**config.mk**
```make
export PLATFORM = asap7
export DESIGN_NAME = shift_seq
export DESIGN_NICKNAME = d
export VERILOG_FILES = /design/src/rtl/shift_seq.sv
export SDC_FILE = /design/constraint.sdc
export NUM_CORES = 1
export LEC_CHECK = 0
export ABC_AREA = 0
export ABC_CLOCK_PERIOD_IN_PS = 540
export BUFFER_PORTS_ARGS = -buffer_cell BUFx2_ASAP7_75t_R
export CORE_UTILIZATION = 40
export CORNER = BC
export CTS_CLUSTER_SIZE = 10
export DETAILED_ROUTE_END_ITERATION = 16
export GPL_TIMING_DRIVEN = 1
export PLACE_DENSITY = 0.69
export SETUP_SLACK_MARGIN = 40.0
export SYNTH_ARGS = -nofsm -noshare
export SYNTH_HDL_FRONTEND = slang
export SYNTH_SLANG_ARGS = --single-unit
export TNS_END_PERCENT = 5
```
**constraint.sdc**
```tcl
# times in ps, capacitances in fF
create_clock -name clk -period 540 [get_ports clk]
set_input_delay 27 -clock clk [delete_from_list [all_inputs] [get_ports clk]]
set_output_delay 27 -clock clk [all_outputs]
set_load 2 [all_outputs]
```
**src/rtl/shift_seq.sv**
```systemverilog
// Multi-cycle barrel shifter/rotator: a large shift amount is split into passes
// of at most 2^SHAMT-1 positions through one small barrel stage per cycle.
`ifndef ENABLE
`define ENABLE 1'b1
`endif
`ifndef DISABLE
`define DISABLE 1'b0
`endif

module shift_seq #(
  parameter int DATA   = 8,
  parameter int SHAMT  = 3,
  parameter int TOTAL  = 6,
  parameter bit ROTATE = `ENABLE
) (
  input  logic             clk,
  input  logic             reset,
  input  logic             in_valid,
  output logic             in_ready,
  input  logic [DATA-1:0]  in_data,
  input  logic [TOTAL-1:0] in_amt,
  input  logic             in_right,
  input  logic             flush,
  output logic             out_valid,
  input  logic             out_ready,
  output logic [DATA-1:0]  out_data,
  output logic             busy
);

  typedef enum logic [1:0] {IDLE, RUN, DONE} state_t;

  localparam int PMAX = (1 << SHAMT) - 1;
  localparam logic [TOTAL-1:0] PMAX_T = TOTAL'(PMAX);

  state_t           r_state;
  state_t           w_next;
  logic [DATA-1:0]  r_data;
  logic [TOTAL-1:0] r_remaining;
  logic             r_right;
  logic [SHAMT-1:0] w_step;
  logic [TOTAL-1:0] w_remainingNext;
  logic [DATA-1:0]  w_shifted;
  int               w_rotAmt;
  logic             w_accept;

  assign w_accept        = (r_state == IDLE) && in_valid && !flush;
  assign w_step          = (r_remaining > PMAX_T) ? SHAMT'(PMAX) : r_remaining[SHAMT-1:0];
  assign w_remainingNext = r_remaining - TOTAL'(w_step);

  // Rotation amounts are reduced modulo DATA so the stage also works when PMAX >= DATA.
  always_comb begin
    w_rotAmt  = int'(w_step) % DATA;
    w_shifted = r_data;
    if (ROTATE) begin
      if (r_right)
        w_shifted = (r_data >> w_rotAmt) | (r_data << (DATA - w_rotAmt));
      else
        w_shifted = (r_data << w_rotAmt) | (r_data >> (DATA - w_rotAmt));
    end else begin
      if (r_right)
        w_shifted = r_data >> w_step;
      else
        w_shifted = r_data << w_step;
    end
  end

  always_ff @(posedge clk) begin
    if (reset)
      r_state <= IDLE;
    else
      r_state <= w_next;
  end

  always_comb begin
    w_next = r_state;
    case (r_state)
      IDLE: if (w_accept) w_next = (in_amt != '0) ? RUN : DONE;
      RUN: begin
        if (flush)
          w_next = IDLE;
        else if (w_remainingNext == '0)
          w_next = DONE;
      end
      DONE: if (flush || out_ready) w_next = IDLE;
      default: w_next = IDLE;
    endcase
  end

  // A flushed pass is not applied; the result is being thrown away anyway.
  always_ff @(posedge clk) begin
    if (reset) begin
      r_data      <= '0;
      r_remaining <= '0;
      r_right     <= 1'b0;
    end else if (w_accept) begin
      r_data      <= in_data;
      r_remaining <= in_amt;
      r_right     <= in_right;
    end else if (r_state == RUN && !flush) begin
      r_data      <= w_shifted;
      r_remaining <= w_remainingNext;
    end
  end

  assign in_ready  = (r_state == IDLE);
  assign out_valid = (r_state == DONE);
  assign busy      = (r_state != IDLE);
  assign out_data  = r_data;

endmodule

```
Word-level counts from Yosys, hierarchy flattened. Cells that the tools add are included.

Register bits after elaboration: 17. Input port bits: 20. Output and inout bits: 11. Logic and storage cells: 41.

$add $sub $neg: 2. $lt $le $gt $ge: 1. Equality and inequality tests: 5. Shift operators: 4. Mux-type cells: 12. Bitwise operators: 2. Reductions and logical operators: 11.

Operators by type and width (number): << shifter 8 x 32 -> 8 bit (1); right shift 8 x 32 -> 8 bit (1); two-way mux 8 bit (3); bitwise OR 8 bit (2); two-way mux 6 bit (2); two-way mux 2 bit (5); << shifter 8 x 3 -> 8 bit (1); right shift 8 x 3 -> 8 bit (1); > comparator 6 x 3 -> 1 bit, second input constant (1); zero test 6 bit (1); case mux 2 bit (3 select lines) (1); nonzero test 6 bit (1); subtractor 6 x 3 -> 6 bit (1); subtractor 4 x 3 -> 5 bit, first input constant (1); != test 2 x 1 -> 1 bit, second input constant (2); nonzero test 2 bit (2); logical AND 1 bit (3); two-way mux 3 bit (1); != test 3 bit, second input constant (1); AND reduction 3 bit (1); equality test 2 x 1 -> 1 bit, second input constant (1); equality test 2 bit, second input constant (1); zero test 2 bit (1); zero test 1 bit (1); logical OR 1 bit (1).

Logic depth before layout (Yosys ltp). Gate-level depths: netlist of run 1.

Word-level depth: 8. Depth in mapped cells: 9. Depth with buffers taken out: 6.

Worst setup path after synthesis of run 1. No wires, ideal clock.

Path type: reg-to-reg. Start: register r_remaining[4]. End: register r_data[0], in the netlist out_data[0]. Setup time: 10.1 ps. Arrival time: 210.5 ps. Data required time: 529.9 ps. Path slack: 319.4 ps. Stages on the path, launching flop included: 10. Buffers on the path: 3. Period minus slack after synthesis: 220.6 ps. Path through: DFFHQNx1 BUFx6f AND4x1 BUFx6f BUFx12f NAND2x2 OA211x2 AO221x1 OA211x2 OA211x2.

Word-level cells in the longest chain between the ends: 8. Elaborated cells between the ends (all ways): 12. Those cells by class: add/sub (1); order compare (1); shift (4); mux (4); bitwise (2).

RTL lines: start, declared (line 38) `logic [TOTAL-1:0] r_remaining;`; start signal, assigned (line 97) `r_remaining <= in_amt;`; start signal, assigned (line 101) `r_remaining <= w_remainingNext;`; > comparator 6 x 3 -> 1 bit * (line 47) `assign w_step = (r_remaining > PMAX_T) ? SHAMT'(PMAX) : r_remaining[SHAMT-1:0];`; two-way mux 3 bit * (line 47); subtractor 4 x 3 -> 5 bit (line 56, 58); right shift 8 x 32 -> 8 bit or << shifter 8 x 32 -> 8 bit (tied branches) (line 58, 56); bitwise OR 8 bit, on equally long branches (line 58, 56); two-way mux 8 bit * (line 55) `if (r_right)`; two-way mux 8 bit * (line 99) `end else if (r_state == RUN && !flush) begin`; two-way mux 8 bit * (line 95) `end else if (w_accept) begin`; end signal, assigned (line 96) `r_data <= in_data;`; end signal, assigned (line 100) `r_data <= w_shifted;`; end, declared (line 37) `logic [DATA-1:0] r_data;`.

Every way passes the cells marked *; elsewhere a longest branch is shown, timed or not. The select of a mux whose other input is x is not followed. A chain may end at the register's enable or synchronous reset.

Worst setup path after layout of run 1. Ends and elaborated chain as after synthesis.

==> impl_metrics.ini, run 1 <==
[timing]
slew_viol_final = 0
slew_worst_pin_ps = 150
timing.slew.headroom = 0.532
grt_setup_unrepaired = no
timing.final.setup_violations = 0
final-hold-violation-count = 0
final_period_minus_worst_setup_slack_ps = 293
setup_ws_ps = 247
fin_skew_ps = 2.99
period_share = 0.542
setup_total_negative_slack_ps = 0
fmaxAchievable_ghz = 3.41

[setup_path]
cp_slowest_stage_delay_ps = 86
critPathLaunch = r_remaining[4]
timing.critical_path.slowest_stage_cell = AND4x1_ASAP7_75t_R
worst_r2r_path_depth = 6
worst_r2r_startpoint = r_remaining[4]
timing.critical_path.arrival_ps = 329
crit_type = flip-flop to flip-flop
critical-path-top-cell-by-count = OA211x2_ASAP7_75t_R
timing.reg2reg.setup_slack_ps = 247
critPathLaunchType = flip-flop
r2r_end = out_data[0]
worstPathMaxFanout = 20
end_kind = flip-flop
critical_path.n_buffers_inverters = 0
critical_path_required_ps = 576
crit_path_cell_trace = AND4x1, NAND2x1, OA211x2, AO21x1, OA211x2, OA211x2
crit_family = simple AND/OR/NAND/NOR gates

[synth]
syn-num-nets = 288
synth_largest_area_cell = DFFHQNx1_ASAP7_75t_R
synth_comb_area_leader = simple AND/OR/NAND/NOR gates
synth_compound_gate_area_share = 0.329
yosysWarningCount = 1
asyncSetResetFlopFracSynth = 0
simple_gate_portion_of_the_synthesized_area = 0.394
seq_cells_post_synth = 17
yosys.cell_count.top_type = AND3x1_ASAP7_75t_R
arithmetic_cell_share_of_the_synthesized_area_counting_full_adders_half_adders_and_majority_gates = 0
yosysUniqueCellTypes = 34
synth_top_area_frac = 0.166
ys_top_cells_by_count = AND3x1_ASAP7_75t_R, INVx1_ASAP7_75t_R, AND2x2_ASAP7_75t_R
synth_area_per_cell_sq_um = 0.111
synth.area.top_cells = DFFHQNx1_ASAP7_75t_R, AND3x1_ASAP7_75t_R, AND2x2_ASAP7_75t_R, NAND2x1_ASAP7_75t_R, AO221x1_ASAP7_75t_R
syn_inst = 268
synth_area_sq_um = 29.8
ys_dominant_reg_cell = DFFHQNx1_ASAP7_75t_R
proportion_of_synthesized_chip_area_in_sequential_cells = 0.166
yosys.area_share.xor_xnor = 0.0215

[place]
portBuffers = 30
placer_congestion = 0.657
post_place_worst_slack_ps = 248
dpl.hpwl_um = 604

[cts]
clk_path_buf_depth = 2
clk_latency_worst_skew_pair_ps = 36
numCtsBuffers = 3
clk_pin_slew_ps = 29
root_buffer = BUFx2_ASAP7_75t_R
clock_tree_from_tritoncts = done
cts_resized = 0
htree_levels = 1
cts.sinks = 17

[final_layout]
area_of_the_multi_input_gates_sq_um = 22.2
finish.net_count = 307
layout-drive-gt1-share = 0.357
num_antenna_cells = 0
syn_to_final_growth_pct = 10.3
sequential_standard_cell_area_sq_um = 4.96
fill_cells = 397

[global_route]
grt_use_total = 0.0881
via_count_of_the_first_global_routing_pass = 2422
grt_max_degree = 25
first_pass_grt_wire_length_um = 1260
overflow = 0

[drt]
vias_per_inst = 8.01
antenna_left = 0
routed-wl-m4_um = 129
wire_per_inst_um = 2.32
drt-m2-wl_um = 293
routed-via-count = 2786
m3_length_um = 359
drt-total-wl_um = 809
first_pass_iteration_count_of_the_detailed_router = 6
route.detailed.drc = 0
drt_first_iter_violations = 74

[run_status]
status = complete, no violations

[die]
core-area_sq_um = 71.9
core.rowCount = 31
starting_density_of_the_core = 0.414
die_area_sq_um = 113
i_o_pins = 31
die_height_um = 10.6
die_x_um = 10.6

[run]
drv_cap = 0

[min_path]
hp-start = in_amt[0]
min_delay_worst_endpoint = r_remaining[0]
timing.hold.worst_path_depth = 3
worstHoldPathType = input port to flip-flop

[pwr]
power.ir.vdd_worst_mv = 1.57
power_leakage_uw = 0.0213
power_density_nw_per_um2 = 7260
## placed cells by master (no fill, tap or decap)
cell type and instances:
OAI21x1_ASAP7_75t_R 3, AND3x1_ASAP7_75t_R 34, INVx1_ASAP7_75t_R 23, OA21x2_ASAP7_75t_R 13
OA211x2_ASAP7_75t_R 12, AOI21x1_ASAP7_75t_R 5, AO22x1_ASAP7_75t_R 3, NAND3x1_ASAP7_75t_R 2
AO221x1_ASAP7_75t_R 10, NAND2x2_ASAP7_75t_R 2, BUFx2_ASAP7_75t_R 34, OR3x1_ASAP7_75t_R 15
AO21x1_ASAP7_75t_R 13, AND2x2_ASAP7_75t_R 19, AOI221x1_ASAP7_75t_R 3, OR2x2_ASAP7_75t_R 12
XNOR2x2_ASAP7_75t_R 3, AND2x4_ASAP7_75t_R 1, BUFx24_ASAP7_75t_R 1, AOI211x1_ASAP7_75t_R 3
AOI22x1_ASAP7_75t_R 2, NAND2x1_ASAP7_75t_R 17, OR5x1_ASAP7_75t_R 2, OA31x2_ASAP7_75t_R 1
AND5x1_ASAP7_75t_R 1, OA22x2_ASAP7_75t_R 3, AND4x1_ASAP7_75t_R 10, OAI22x1_ASAP7_75t_R 1
NOR2x1_ASAP7_75t_R 8, AO32x1_ASAP7_75t_R 8, DFFHQNx1_ASAP7_75t_R 17, XOR2x2_ASAP7_75t_R 1
OR4x1_ASAP7_75t_R 4
## state kept, by name, summed over array words and instances, names as in the netlist
| register | flops |
|---|---|
| out_data | 8 |
| r_right | 1 |
| r_state | 2 |
| r_remaining | 6 |
## per-stage QoR
| stage | utilization | std cells | hold slack [ps] | cell area (sq um) | total power [uW] |
|---|---|---|---|---|---|
| after floorplan | - | 268 | 21.7 | 29.8 | 173 |
| after global placement | 0.447 | 343 | 40.5 | 32.1 | 186 |
| after detailed placement | 0.447 | 343 | 40.8 | 32.1 | 186 |
| after CTS | 0.457 | 348 | 4.04 | 32.9 | 236 |
| after global routing | 0.457 | 348 | 2.38 | 32.9 | 244 |
| final | 0.457 | 348 | 3.58 | 32.9 | 238 |
## routing by layer
metal / part of all wire / up-vias / global-route usage
M7: 0 / - / 0
M6: 0 / 0 / 0
M5: 0.032 / 0 / 0.0219
M4: 0.16 / 32 / 0.0232
M3: 0.44 / 249 / 0.167
M2: 0.36 / 1471 / 0.215
M1: - / 1034 / -
## worst register-to-register path, stage by stage, from the launching register on
cell and delay [ps]:
DFFHQNx1_ASAP7_75t_R 61, AND4x1_ASAP7_75t_R 87, NAND2x1_ASAP7_75t_R 44, OA211x2_ASAP7_75t_R 43
AO21x1_ASAP7_75t_R 16, OA211x2_ASAP7_75t_R 21, OA211x2_ASAP7_75t_R 22
## worst max-delay path by stage
| stage | cells past startpoint | slack (ps) | to |
|---|---|---|---|
| finish | 6 | 247 | out_data[0] |
| global route | 6 | 240 | out_data[0] |
| CTS | 6 | 252 | out_data[0] |
| detailed placement | 6 | 248 | out_data[0] |
| global placement | 6 | 252 | out_data[0] |
| floorplan | 9 | 319 | out_data[0] |
## power by group
group,switching [uW],internal [uW],total [uW]
clock network,19.4,32.2,51.6
registers,7.04,52.0,59.1
logic,66.9,60.9,128
total,93.3,145,238
## logic make-up (layout without fill, tap and decap cells)
family / Yosys count / after routing
xor+xnor: 4 / 4
flops: 17 / 17
simple gates: 127 / 127
compound gates: 80 / 80
buf+inv: 40 / 58
## final cells by class
| type | count | area share |
|---|---|---|
| Inverter | 23 | 0.0306 |
| Tap cell | 62 | 0.0550 |
| Clock buffer | 4 | 0.0200 |
| Multi-Input combinational cell | 211 | 0.675 |
| Sequential cell | 17 | 0.151 |
| Timing Repair Buffer | 31 | 0.0688 |
## repair_timing
item                                   in CTS  in global routing
endpoints found under the hold margin       2                  0
setup buffers                               0                  0
hold buffers                                1                  0
Power figures use the tool's default switching activity.
==> run 2: changes to the inputs <==
- ABC_CLOCK_PERIOD_IN_PS: 540 -> 240
- PLACE_DENSITY: 0.69 -> 0.71
- clock period: 540 -> 240 ps (I/O delays scaled with it)
==> impl_metrics.ini, run 2 (same netlist as run 1, synthesis figures left out) <==
[timing]
final_period_minus_worst_setup_slack_ps = 214
slew_worst_pin_ps = 70.1
timing.slew.headroom = 0.781
setup_total_negative_slack_ps = 0
fmaxAchievable_ghz = 4.67
final-hold-violation-count = 0
setup_ws_ps = 26.1
grt_setup_unrepaired = yes
slew_viol_final = 0
fin_skew_ps = 2.90
period_share = 0.891
timing.final.setup_violations = 0

[setup_path]
end_kind = flip-flop
worst_r2r_path_depth = 7
crit_path_cell_trace = AND4x2, BUFx6f, OR2x6, OA211x2, AO221x1, OA211x2, OA211x2
worstPathMaxFanout = 6
timing.critical_path.arrival_ps = 249
timing.reg2reg.setup_slack_ps = 26
critical-path-top-cell-by-count = OA211x2_ASAP7_75t_R
worst_r2r_startpoint = r_remaining[0]
cp_slowest_stage_delay_ps = 52
r2r_end = out_data[0]
critical_path_required_ps = 276
crit_type = flip-flop to flip-flop
critPathLaunchType = flip-flop
timing.critical_path.slowest_stage_cell = DFFHQNx2_ASAP7_75t_R

[die]
starting_density_of_the_core = 0.414
i_o_pins = 31
die_height_um = 10.6
core-area_sq_um = 71.9
die_x_um = 10.6
core.rowCount = 31
die_area_sq_um = 113

[pwr]
power_density_nw_per_um2 = 15800
power_leakage_uw = 0.0250
fin_total_pwr_uw = 568
power.ir.vdd_worst_mv = 3.58

[final_layout]
final_common_cell = BUFx2_ASAP7_75t_R
postLayoutCellArea_sq_um = 36.0
finish.net_count = 336
syn_to_final_growth_pct = 20.7
most-common-layout-cells = BUFx2_ASAP7_75t_R, AND3x1_ASAP7_75t_R, INVx1_ASAP7_75t_R
flip_flop_count_of_the_largest_register_after_layout = 8
layout-drive-gt1-share = 0.435
num_antenna_cells = 0

[drt]
vias_per_inst = 7.86
antenna_left = 0
first_pass_iteration_count_of_the_detailed_router = 4
drt_first_iter_violations = 125
route.detailed.drc = 0
wire_per_inst_um = 2.29
routed-via-count = 2964
drt-total-wl_um = 865

[run_status]
status = complete, no violations

[cts]
clk_pin_slew_ps = 28
clk_latency_worst_skew_pair_ps = 36
clock_tree_from_tritoncts = done
cts.sinks = 17
root_buffer = BUFx2_ASAP7_75t_R
htree_levels = 1
numCtsBuffers = 3
clk_path_buf_depth = 2

[global_route]
grt_use_total = 0.0940
via_count_of_the_first_global_routing_pass = 2626
first_pass_grt_wire_length_um = 1330
grt_max_degree = 15
overflow = 0

[place]
placer_congestion = 0.664
portBuffers = 30
dpl.hpwl_um = 639
postPlaceCellArea_sq_um = 33.5
post_place_worst_slack_ps = 9.43

[min_path]
hp-start = in_amt[5]
worstHoldPathType = input port to flip-flop
min_delay_worst_endpoint = r_remaining[5]
timing.hold.worst_path_depth = 3

[run]
drv_cap = 0
## run 2: cell types whose count changed in the layout (fill, tap and decap cells not counted)
cell	previous run	this run
BUFx3_ASAP7_75t_R	0	19
BUFx2_ASAP7_75t_R	34	40
BUFx6f_ASAP7_75t_R	0	4
NAND2x1_ASAP7_75t_R	17	14
NAND2x2_ASAP7_75t_R	2	5
AND3x1_ASAP7_75t_R	34	33
AND3x4_ASAP7_75t_R	0	1
AND4x1_ASAP7_75t_R	10	9
AND4x2_ASAP7_75t_R	0	1
DFFHQNx1_ASAP7_75t_R	17	16
DFFHQNx2_ASAP7_75t_R	0	1
OR2x2_ASAP7_75t_R	12	11
OR2x6_ASAP7_75t_R	0	1
## run 2: worst max path at each step
stage / start / to / slack [ps] / cells past startpoint
2_1_floorplan: r_remaining[4] / out_data[0] / 20 / 9
3_3_place_gp: r_remaining[3] / out_data[0] / 11 / 6
3_5_place_dp: r_remaining[3] / out_data[0] / 9 / 6
4_1_cts: r_remaining[0] / out_data[2] / 26 / 7
5_1_grt: r_remaining[3] / out_data[2] / 22 / 8
6_report: r_remaining[0] / out_data[0] / 26 / 7
## run 2: routing by layer
layer	GRT usage	part of all wire	wire length [um]
M2	0.217	0.33	287
M3	0.183	0.47	407
M4	0.0305	0.16	140
M5	0.0245	0.035	30
M6	0	0	0
M7	0	0	0
## run 2: layout make-up
class	count	area, sq um
inverter	23	1.01
fill	398	35.9
sequential	17	4.97
tap	62	1.81
multi-input combinational	211	22.6
timing repair buffer	60	4.94
clock buffer	4	0.656
## run 2: critical path, delay by kind of cell (launching register included)
| kind | cells | cell delay (ps) |
|---|---|---|
| compound gates | 4 | 97 |
| flops | 1 | 52 |
| simple gates | 2 | 43 |
| buf+inv | 1 | 18 |
## run 2: where the power goes
group / internal, uW / switching [uW]
logic: 158 / 169
registers: 117 / 9.53
clock network: 72.3 / 42.1
total: 347 / 220
## run 2: repair_timing
item,CTS,global route
hold buffers,6,1
pin swaps,1,5
endpoints found under the hold margin,5,1
endpoints found under the setup margin,8,8
setup buffers,2,4
gates resized for setup,11,5
gates cloned,2,0
## run 2: through the flow
stage	std cells	hold WS, ps	util
2_1_floorplan	268	6.73	-
3_3_place_gp	358	26.2	0.466
3_5_place_dp	358	26.2	0.466
4_1_cts	372	0.00320	0.491
5_1_grt	377	0.865	0.500
6_report	377	0.678	0.500
==> run 3: changes to the inputs <==
- ABC_AREA: 0 -> 1
- PLACE_DENSITY: 0.71 -> 0.7
==> impl_metrics.ini, run 3 <==
[run_status]
status = complete, no violations

[min_path]
min_delay_worst_endpoint = out_data[6]
hp-start = in_data[6]
timing.hold.worst_path_depth = 4
worstHoldPathType = input port to flip-flop

[die]
die_x_um = 11.1
die_height_um = 11.1
i_o_pins = 31
core.rowCount = 33
die_area_sq_um = 124
starting_density_of_the_core = 0.413
core-area_sq_um = 80.8

[global_route]
grt_use_total = 0.0846
via_count_of_the_first_global_routing_pass = 2692
first_pass_grt_wire_length_um = 1340
overflow = 0
grt_max_degree = 14

[timing]
fin_skew_ps = 2.59
setup_total_negative_slack_ps = 0
slew_viol_final = 0
final_period_minus_worst_setup_slack_ps = 215
timing.final.setup_violations = 0
final-hold-violation-count = 0
timing.slew.headroom = 0.795
grt_setup_unrepaired = yes
slew_worst_pin_ps = 65.7
period_share = 0.894
fmaxAchievable_ghz = 4.66
setup_ws_ps = 25.5
fin_hold_ws_ps = 2.19

[setup_path]
critical_path_required_ps = 268
critPathLaunchType = flip-flop
crit_family = simple AND/OR/NAND/NOR gates
critical-path-top-cell-by-count = AOI21x1_ASAP7_75t_R
crit_path_cell_trace = NAND2x2, NOR2x2, BUFx6f, AOI21x1, NOR2x1, NOR2x1, OAI21x1, AOI21x1, OAI21x1, AOI21x1
critical_path.n_buffers_inverters = 1
timing.critical_path.arrival_ps = 243
critical_path_depth = 10
worstPathMaxFanout = 5
timing.reg2reg.setup_slack_ps = 25
worst_r2r_path_depth = 10
end_kind = flip-flop
r2r_end = out_data[1]
cp_slowest_stage_delay_ps = 58
crit_type = flip-flop to flip-flop
timing.critical_path.slowest_stage_cell = DFFHQNx2_ASAP7_75t_R
worst_r2r_startpoint = r_remaining[3]

[drt]
first_pass_iteration_count_of_the_detailed_router = 3
route.detailed.drc = 0
routed-via-count = 2886
antenna_left = 0
wire_per_inst_um = 2.05
drt_first_iter_violations = 76
drt-total-wl_um = 837
vias_per_inst = 7.06

[synth]
synth_largest_area_cell = AOI21x1_ASAP7_75t_R
synth_top_area_frac = 0.178
synth.area.top_cells = AOI21x1_ASAP7_75t_R, DFFHQNx1_ASAP7_75t_R, OAI21x1_ASAP7_75t_R, NAND2x1_ASAP7_75t_R, AO21x1_ASAP7_75t_R
synth_area_sq_um = 33.3
yosys.cell_count.top_type = AOI21x1_ASAP7_75t_R
syn-num-nets = 311
syn_inst = 291
asyncSetResetFlopFracSynth = 0
seq_cells_post_synth = 17
ys_dominant_reg_cell = DFFHQNx1_ASAP7_75t_R
synth_area_per_cell_sq_um = 0.115
yosysWarningCount = 1
proportion_of_synthesized_chip_area_in_sequential_cells = 0.149
ys_top_cells_by_count = AOI21x1_ASAP7_75t_R, OAI21x1_ASAP7_75t_R, INVx1_ASAP7_75t_R
yosysUniqueCellTypes = 33

[final_layout]
final_common_cell = AOI21x1_ASAP7_75t_R
finish.net_count = 364
syn_to_final_growth_pct = 17.7
most-common-layout-cells = AOI21x1_ASAP7_75t_R, BUFx2_ASAP7_75t_R, OAI21x1_ASAP7_75t_R
layout-drive-gt1-share = 0.332
flip_flop_count_of_the_largest_register_after_layout = 8
num_antenna_cells = 0

[pwr]
power_leakage_uw = 0.0242
power.ir.vdd_worst_mv = 3.70
power_density_nw_per_um2 = 14600

[place]
placer_congestion = 0.624
dpl.hpwl_um = 640
post_place_worst_slack_ps = 9.96
portBuffers = 30

[cts]
clk_latency_worst_skew_pair_ps = 35
root_buffer = BUFx2_ASAP7_75t_R
clk_pin_slew_ps = 25
cts.sinks = 17
clk_path_buf_depth = 2
clock_tree_from_tritoncts = done
htree_levels = 1
numCtsBuffers = 3

[run]
drv_cap = 0
-- run 3: cell count changes in the layout (fill, tap and decap cells not counted), sizes merged, moves of 9 or more --
| cell | previous run | this run |
|---|---|---|
| OR3 | 15 | 3 |
| NAND2 | 19 | 28 |
| INV | 23 | 38 |
| OAI21 | 3 | 34 |
| AND2 | 20 | 9 |
| AO21 | 13 | 23 |
| NOR2 | 8 | 26 |
| OA211 | 12 | 3 |
| AOI21 | 5 | 51 |
| AND4 | 10 | 0 |
| AND3 | 34 | 7 |
| OR2 | 12 | 1 |
-- run 3: how the worst max path moves through the flow --
stage / startpoint / end / slack, ps
after detailed placement: r_remaining[3] / out_data[7] / 10
after global placement: r_remaining[3] / out_data[0] / 10
after CTS: r_remaining[3] / out_data[1] / 29
final: r_remaining[3] / out_data[1] / 25
after floorplan: r_remaining[3] / out_data[2] / 37
after global routing: r_remaining[3] / out_data[2] / 21
-- run 3: what timing repair did --
item,4_1_cts,5_1_grt
hold endpoints to repair,5,0
setup endpoints to repair,8,9
hold buffers,7,0
resized for setup,7,1
cloned,2,0
setup buffers,10,0
pin swaps,7,3
-- run 3: power breakdown --
group	switching (uW)	total, uW	internal, uW
Clock	38.5	83.6	45.1
Combinational	222	357	136
Sequential	13.8	134	120
Total	274	575	301
-- run 3: metrics by stage --
stage / std cells / total power [uW] / cell area, sq um / utilization
3_3_place_gp: 386 / 460 / 36.9 / 0.457
4_1_cts: 409 / 572 / 39.2 / 0.485
5_1_grt: 409 / 593 / 39.2 / 0.485
2_1_floorplan: 291 / 426 / 33.5 / -
6_report: 409 / 575 / 39.2 / 0.485
3_5_place_dp: 386 / 461 / 36.9 / 0.457
-- run 3: final cells by class --
cell class                      instances  area, sq um
Clock buffer                            4        0.452
Inverter                               38         1.85
Tap cell                               66         1.92
Sequential cell                        17         5.02
Timing Repair Buffer                   59         4.83
Fill cell                             396         41.6
Multi-Input combinational cell        225         25.2
-- run 3: cells by family (layout without fill, tap and decap cells) --
group                  after synthesis  after routing  share of synthesized area
AOI/OAI and AO/OA                  133            133                      0.446
and+or+nand+nor                     91             92                      0.302
buffers and inverters               50            101                      0.103
DFF                                 17             17                      0.149
-- run 3: worst min-delay path, stage by stage --
cell and delay (ps):
BUFx2_ASAP7_75t_R 10, AO21x1_ASAP7_75t_R 14, AOI21x1_ASAP7_75t_R 7, AOI21x1_ASAP7_75t_R 6
-- run 3: metal layers --
metal  track usage  part of all wire  vias to the layer above  routed length (um)
M1               -                 -                     1105                   -
M2           0.194              0.36                     1548                 303
M3           0.178              0.50                      207                 415
M4          0.0209              0.12                       26                 101
M5          0.0126             0.019                        0                  16
M6               0                 0                        0                   0
M7               0                 0                        -                   0
